--- config.mk ---
export PLATFORM = asap7
export DESIGN_NAME = coinc_histogrammer
export DESIGN_NICKNAME = d
export VERILOG_FILES = /design/src/rtl/coinc_histogrammer_pkg.sv /design/src/rtl/coinc_histogrammer_edge_counter.sv /design/src/rtl/coinc_histogrammer.sv
export SDC_FILE = /design/constraint.sdc
export NUM_CORES = 2
export LEC_CHECK = 0
export ABC_AREA = 1
export BUFFER_PORTS_ARGS = -buffer_cell BUFx2_ASAP7_75t_R
export CAP_MARGIN = 0
export CORE_MARGIN = 1
export CORE_UTILIZATION = 50
export CORNER = TC
export CTS_BUF_LIST = BUFx4_ASAP7_75t_R BUFx8_ASAP7_75t_R
export DETAILED_ROUTE_END_ITERATION = 10
export PLACE_DENSITY = 0.74
export REMOVE_ABC_BUFFERS = 1
export SYNTH_ARGS = -nofsm -noshare
export SYNTH_HDL_FRONTEND = slang
export SYNTH_SLANG_ARGS = --single-unit
--- constraint.sdc ---
# times in ps, capacitances in fF
create_clock -name clk -period 300 [get_ports clk]
set_input_delay 45 -clock clk [delete_from_list [all_inputs] [get_ports clk]]
set_output_delay 45 -clock clk [all_outputs]
set_load 5 [all_outputs]
--- src/rtl/coinc_histogrammer_pkg.sv ---
// Shared types and default sizes for the coincidence histogrammer.
// Saturating counters are selected by defining HIST_SATURATE_EN.
package hist_pkg;

    localparam int NBINS_DEF = 32;
    localparam int CNT_W_DEF = 32;
    localparam int IDX_W     = 5;

    typedef logic [CNT_W_DEF-1:0] hist_cnt_t;
    typedef logic [IDX_W-1:0]     hist_idx_t;

endpackage

--- src/rtl/coinc_histogrammer_edge_counter.sv ---
// Rising-edge counter for one firing output: edge detect, one pipeline stage,
// clear/reset handling and, with HIST_SATURATE_EN, saturation reporting.
module edge_counter
    import hist_pkg::*;
#(
    parameter int CNT_W = CNT_W_DEF
)
(
    input  logic             clk,
    input  logic             reset_n,
    input  logic             i_sig,
    input  logic             i_clear,
    output logic [CNT_W-1:0] o_cnt
`ifdef HIST_SATURATE_EN
    ,
    output logic             o_sat_hit
`endif
);

    logic             r_sig_d;
    logic             r_s1_edge;
    logic [CNT_W-1:0] r_cnt;

    always_ff @(posedge clk or negedge reset_n) begin
        if (!reset_n) begin
            r_sig_d   <= 1'b0;
            r_s1_edge <= 1'b0;
            r_cnt     <= '0;
        end else begin
            r_sig_d   <= i_sig;
            r_s1_edge <= i_sig & ~r_sig_d;
            // Clear wins over an increment landing on the same edge.
            if (i_clear) begin
                r_cnt <= '0;
            end else if (r_s1_edge) begin
`ifdef HIST_SATURATE_EN
                if (r_cnt != '1) begin
                    r_cnt <= r_cnt + CNT_W'(1);
                end
`else
                r_cnt <= r_cnt + CNT_W'(1);
`endif
            end
        end
    end

    assign o_cnt = r_cnt;

`ifdef HIST_SATURATE_EN
    assign o_sat_hit = r_s1_edge & (&r_cnt) & ~i_clear;
`endif

endmodule

--- src/rtl/coinc_histogrammer.sv ---
// Coincidence-pattern histogram (NBINS bins) plus two fire edge counters.
// Define HIST_SATURATE_EN for saturating counters and a sticky overflow flag.
module coinc_histogrammer
    import hist_pkg::*;
#(
    parameter int NBINS = NBINS_DEF,
    parameter int CNT_W = CNT_W_DEF
)
(
    input  logic                        clk,
    input  logic                        reset_n,
    input  logic                        hit_valid,
    input  hist_idx_t                   hit_pattern,
    input  logic [1:0]                  fire,
    input  logic                        resethist,
    output logic [NBINS-1:0][CNT_W-1:0] h,
    output logic [1:0][CNT_W-1:0]       h_out,
    output logic                        overflow
);

    logic                        r_s1_valid;
    hist_idx_t                   r_s1_idx;
    logic [NBINS-1:0][CNT_W-1:0] r_h;
    logic [NBINS-1:0]            w_bin_we;

    always_ff @(posedge clk or negedge reset_n) begin
        if (!reset_n) begin
            r_s1_valid <= 1'b0;
            r_s1_idx   <= '0;
        end else begin
            r_s1_valid <= hit_valid;
            r_s1_idx   <= hit_pattern;
        end
    end

    always_comb begin
        w_bin_we = '0;
        for (int i = 0; i < NBINS; i++) begin
            w_bin_we[i] = r_s1_valid && (r_s1_idx == IDX_W'(i));
        end
    end

    always_ff @(posedge clk or negedge reset_n) begin
        if (!reset_n) begin
            r_h <= '0;
        end else if (resethist) begin
            r_h <= '0;
        end else begin
            for (int i = 0; i < NBINS; i++) begin
                if (w_bin_we[i]) begin
`ifdef HIST_SATURATE_EN
                    if (r_h[i] != '1) begin
                        r_h[i] <= r_h[i] + CNT_W'(1);
                    end
`else
                    r_h[i] <= r_h[i] + CNT_W'(1);
`endif
                end
            end
        end
    end

    assign h = r_h;

`ifdef HIST_SATURATE_EN
    logic       w_bin_sat;
    logic [1:0] w_fire_sat;
    logic       r_overflow;

    edge_counter #(.CNT_W(CNT_W)) u_fire0 (
        .clk       (clk),
        .reset_n   (reset_n),
        .i_sig     (fire[0]),
        .i_clear   (resethist),
        .o_cnt     (h_out[0]),
        .o_sat_hit (w_fire_sat[0])
    );

    edge_counter #(.CNT_W(CNT_W)) u_fire1 (
        .clk       (clk),
        .reset_n   (reset_n),
        .i_sig     (fire[1]),
        .i_clear   (resethist),
        .o_cnt     (h_out[1]),
        .o_sat_hit (w_fire_sat[1])
    );

    // An increment attempted on a full bin is what flags overflow.
    always_comb begin
        w_bin_sat = 1'b0;
        for (int i = 0; i < NBINS; i++) begin
            if (w_bin_we[i] && (&r_h[i])) begin
                w_bin_sat = 1'b1;
            end
        end
    end

    always_ff @(posedge clk or negedge reset_n) begin
        if (!reset_n) begin
            r_overflow <= 1'b0;
        end else if (resethist) begin
            r_overflow <= 1'b0;
        end else if (w_bin_sat || (|w_fire_sat)) begin
            r_overflow <= 1'b1;
        end
    end

    assign overflow = r_overflow;
`else
    edge_counter #(.CNT_W(CNT_W)) u_fire0 (
        .clk     (clk),
        .reset_n (reset_n),
        .i_sig   (fire[0]),
        .i_clear (resethist),
        .o_cnt   (h_out[0])
    );

    edge_counter #(.CNT_W(CNT_W)) u_fire1 (
        .clk     (clk),
        .reset_n (reset_n),
        .i_sig   (fire[1]),
        .i_clear (resethist),
        .o_cnt   (h_out[1])
    );

    assign overflow = 1'b0;
`endif

endmodule
==> results by stage <==
Logic synthesis:
- The most frequently used flop master after synthesis is DFFASRHQNx1_ASAP7_75t_R.
- The number of synthesized register bits is around 1.1k.
- The mean instance size in the synthesized netlist is 0.123 µm².
- The synthesized instance count is roughly 9.4k.
- After synthesis the cells add up to roughly 1200 µm².
- The warning count from the yosys run is 1.
- The portion of the post-synthesis area used by sequential elements is around 36%.
- After synthesis, the share of flip-flops with an asynchronous set or reset is 100%.
- The number of distinct library cell variants in the gate-level netlist after synthesis is 37.

Timing:
- Subtracting the final worst setup slack from the clock period gives approximately 330 ps.
- Setup repair after global routing could not meet its margin everywhere.
- The number of failing hold endpoints at the final stage is 0.
- Based on the critical path, the design can be clocked at up to around 3 GHz.
- The worst path uses 110% of the clock period.
- The final worst clock skew is approximately 11 ps.
- The transition time at the pin with the least slew margin is 215 ps.
- The final worst setup slack is -30.5 ps.
- The count of pins over their slew limit is 0.
- The headroom to the max-slew limit is roughly 33%.
- Final hold analysis gives a worst-case slack of around 17 ps.
- The count of final setup violators is 782.

Placement:
- The count of input and output buffers is 1,098.
- The worst slack at placement is -47.6 ps.
- The weighted congestion at the end of routability-driven global placement is approximately 0.64.
- The cell count after placement is approximately 13k.
- The post-detailed-placement cell area is between 1000 and 1500 µm².
- The estimated wirelength of the detail-placed design is between 20 and 30 mm.

Floorplan:
- The overall die area is 2510 µm².
- The die outline height is ~50 µm.
- During I/O placement, the number of pins put on the boundary was between 1k and 1.5k.
- The starting utilization of the core area is between 50 and 60%.
- The initialized floorplan defines roughly 180 standard-cell rows.
- The placeable core region is 2290 µm².
- The horizontal extent of the die is 50.1 µm.

Setup path:
- The count of buffer and inverter cells on the critical path is 7.
- The kind of cell with the highest combined delay on the critical path is buffers and inverters.
- Measured in cells, the most critical reg-to-reg path has a length of 12.
- The capture point of the worst path is h[946].
- The critical path in this run is classified as flip-flop to flip-flop.
- The worst register-to-register path ends at h[946].
- By instance count, the cell type seen most on the critical path is BUFx6f_ASAP7_75t_R.
- The maximum fanout along the worst path is 5.
- The required time of the critical path is just under 400 ps.
- Data on the critical path arrives at its endpoint at 421 ps.
- The critical path runs through a total of 12 cells.
- The reg-to-reg critical path startpoint is r_s1_idx[4].
- The worst setup path is launched from a flip-flop.
- The internal reg-to-reg setup slack is -31 ps.
- The worst setup path is captured at a flip-flop.
- The delay of the slowest cell on the worst path is roughly 64 ps.
- Walking the worst path, the cells encountered are BUFx3 -> NOR2x2 -> BUFx6f -> BUFx12f -> NAND3x2 -> BUFx6f -> NAND2x2 -> BUFx6f -> BUFx6f -> INVx6 -> NAND2x2 -> OAI21x1.
- The startpoint of the most critical setup path is r_s1_idx[4].
- The largest individual stage delay along the critical path comes from the cell DFFASRHQNx1_ASAP7_75t_R.

GRT:
- The total routing resource utilization after global routing is between 10% and 20%.
- The via count of the first global-routing pass is approximately 91k.
- The total global routing overflow is 0.
- The global-route wire length before repair is about 52 mm.
- The maximum number of pins on one net before global-route repair is 67.

Route:
- The iteration-0 DRC count of the detailed router is 1,666.
- The detail route stage leaves a number of antenna-violating nets equal to 0.
- Dividing the detail-routed via count by the number of cells gives just over 7.
- The post-detailed-route DRC marker count is 0.
- The routed wire length is ~35 mm.
- Dividing the detail-routed wire length by the instance count gives roughly 2.5 µm.
- The total via count in the routed design is ~100k.
- The first detailed-routing pass ran for 4 iterations.

Clock tree:
- In this run, CTS created clock tree buffers numbering around 150.
- Clock-pin slew was measured on the worst setup and hold paths at around 15 ps.
- The tree built by TritonCTS fans out to between 1k and 1.5k sinks.
- In this run the number of H-tree levels came out at 4.
- CTS placed an instance of BUFx8_ASAP7_75t_R at the clock tree root.
- Counting along the longest clock path gives a buffer depth of 3.
- The clock latency of the later-clocked register in the worst-skew pair is between 100 and 150 ps.
- TritonCTS built the clock tree.

Status:
- The final reports fail on setup timing.
- The run finished, with violations left.

Pwr:
- The part of the total power dissipated in combinational logic is roughly 11%.
- The power per cell area is approximately 4600 nW/µm².
- In this run, the clock network consumes between 50% and 60% of the power.
- Of the total power, registers draw 32.9%.
- Summed over all cells, the static leakage comes to 1380 nW.
- In this run the power spent charging and discharging nets is about 0.0023 W.
- The maximum VDD drop is between 4000 and 5000 µV.
- The design internal power is roughly 0.0049 W.
- Net switching is a little under a third of the power.

Finish:
- The library cells used most frequently in the layout, excluding fill and tap cells, are NOR2x1_ASAP7_75t_R (1,854), BUFx3_ASAP7_75t_R (1,601), NAND2x1_ASAP7_75t_R (1,302).
- The number of cells in the finished layout apart from fillers is 14.0k.
- The area added between synthesis and finish is 33.6%.
- The fraction of final layout cells with drive strength greater than 1 is around a third.
- The number of nets in the layout is 13.4k.
- The area of all placed cells without fillers is 1540 µm².
- The total inserted antenna cells is 0.
- The commonest non-fill, non-tap cell in the layout is NOR2x1_ASAP7_75t_R.

Flow run:
- The tool flagged a number of max-cap violations equal to 0.

Hold path:
- The worst hold path belongs to the class input port to asynchronous set/reset pin.
## worst min path at each step
stage	from	endpoint	slack, ps	cells past startpoint
after CTS	fire[0]	u_fire0.r_sig_d	3	6
after global routing	fire[0]	u_fire0.r_sig_d	10	6
after detailed placement	fire[1]	u_fire1.r_sig_d	51	1
after global placement	fire[1]	u_fire1.r_sig_d	51	1
final	reset_n	h[951]	17	4
after floorplan	reset_n	h[0]	24	0
## sequential cells by signal, summed over array words and instances, names as in the netlist
| register | count |
|---|---|
| u_fire0.r_s1_edge | 1 |
| u_fire0.r_sig_d | 1 |
| u_fire0.o_cnt | 32 |
| u_fire1.r_s1_edge | 1 |
| r_s1_idx | 5 |
| r_s1_valid | 1 |
| u_fire1.o_cnt | 32 |
| u_fire1.r_sig_d | 1 |
| h | 1024 |
## worst register-to-register path, stage by stage, from the launching register on
cell and delay (ps):
DFFASRHQNx1_ASAP7_75t_R 64, BUFx3_ASAP7_75t_R 25, NOR2x2_ASAP7_75t_R 18, BUFx6f_ASAP7_75t_R 27, BUFx12f_ASAP7_75t_R 19, NAND3x2_ASAP7_75t_R 32, BUFx6f_ASAP7_75t_R 40, NAND2x2_ASAP7_75t_R 11
BUFx6f_ASAP7_75t_R 24, BUFx6f_ASAP7_75t_R 25, INVx6_ASAP7_75t_R 11, NAND2x2_ASAP7_75t_R 10, OAI21x1_ASAP7_75t_R 8
## cells by family (layout without fill, tap and decap cells)
| family | count (synthesis) | after routing | share of synthesized area [%] |
|---|---|---|---|
| XOR/XNOR | 7 | 7 | 0.0971 |
| buffers and inverters | 1761 | 4754 | 7.36 |
| other | 2 | 1099 | 0.00757 |
| flip-flops | 1098 | 1098 | 36.0 |
| AO/OA/AOI/OAI | 1408 | 1408 | 13.8 |
| AND/OR/NAND/NOR | 5151 | 5152 | 42.7 |
## cells in the mapped netlist (5+ instances only)
cell type | n | area [µm²]
AO21x1_ASAP7_75t_R | 216 | 18.9
OA21x2_ASAP7_75t_R | 177 | 18.1
BUFx3_ASAP7_75t_R | 33 | 2.89
AOI21x1_ASAP7_75t_R | 343 | 40.0
AND4x1_ASAP7_75t_R | 91 | 9.29
DFFASRHQNx1_ASAP7_75t_R | 1098 | 416
NAND3x1_ASAP7_75t_R | 311 | 49.9
NOR2x1_ASAP7_75t_R | 1946 | 170
OAI21x1_ASAP7_75t_R | 581 | 67.8
INVx1_ASAP7_75t_R | 1516 | 66.3
AOI221x1_ASAP7_75t_R | 11 | 2.25
INVx2_ASAP7_75t_R | 14 | 0.816
OR2x2_ASAP7_75t_R | 18 | 1.57
BUFx2_ASAP7_75t_R | 181 | 13.2
AOI211x1_ASAP7_75t_R | 49 | 8.57
OA211x2_ASAP7_75t_R | 24 | 2.80
BUFx4f_ASAP7_75t_R | 5 | 0.583
AND2x2_ASAP7_75t_R | 472 | 41.3
AO31x2_ASAP7_75t_R | 6 | 1.40
AND3x1_ASAP7_75t_R | 466 | 40.8
NAND2x1_ASAP7_75t_R | 1497 | 131
XOR2x2_ASAP7_75t_R | 7 | 1.12
NOR2x2_ASAP7_75t_R | 15 | 2.19
NAND2x2_ASAP7_75t_R | 19 | 2.77
NOR3x1_ASAP7_75t_R | 222 | 35.6
OR4x1_ASAP7_75t_R | 15 | 1.53
OR3x1_ASAP7_75t_R | 75 | 6.56
## routing by layer
metal | global-route usage, % | up-vias | routed length, µm
M1 | - | 36214 | -
M2 | 35.2 | 54406 | 10500
M3 | 33.9 | 7999 | 17300
M4 | 6.50 | 1064 | 5580
M5 | 4.24 | 28 | 1550
M6 | 0.169 | 12 | 44
M7 | 0 | - | 1
## area by class of cell
class	count	area, µm²
Tap cell	443	12.9
Sequential cell	1098	416
Multi-Input combinational cell	6567	688
Tie cell	1099	48.1
Fill cell	11165	750
Clock buffer	218	35.3
Timing Repair Buffer	2961	269
Clock inverter	41	3.12
Inverter	1534	71.9
## stage by stage
stage / TNS [ps] / utilization, % / power (W)
floorplan: -4025860 / - / 0.00326
global placement: -10932 / 58.8 / 0.00306
detailed placement: -12514 / 58.8 / 0.00307
CTS: -7506 / 66.7 / 0.00714
global route: -17197 / 67.3 / 0.00737
finish: -8443 / 67.3 / 0.00718
## timing repair
item / CTS / global route
hold endpoints to repair: 165 / 0
hold buffers: 46 / 0
setup buffers: 1066 / 65
setup endpoints to repair: 1716 / 1033
gates resized for setup: 1078 / 166
pin swaps: 356 / 218
cloned: 11 / 1
## power groups by stage
stage                     Combinational, W  Clock [W]  Sequential [W]
after floorplan                   0.000838          0         0.00242
after global placement            0.000644          0         0.00242
after detailed placement          0.000649          0         0.00242
after CTS                         0.000771    0.00401         0.00236
after global routing              0.000841    0.00417         0.00236
final                             0.000803    0.00401         0.00236
Note: power is estimated with default switching activity, not from simulation.
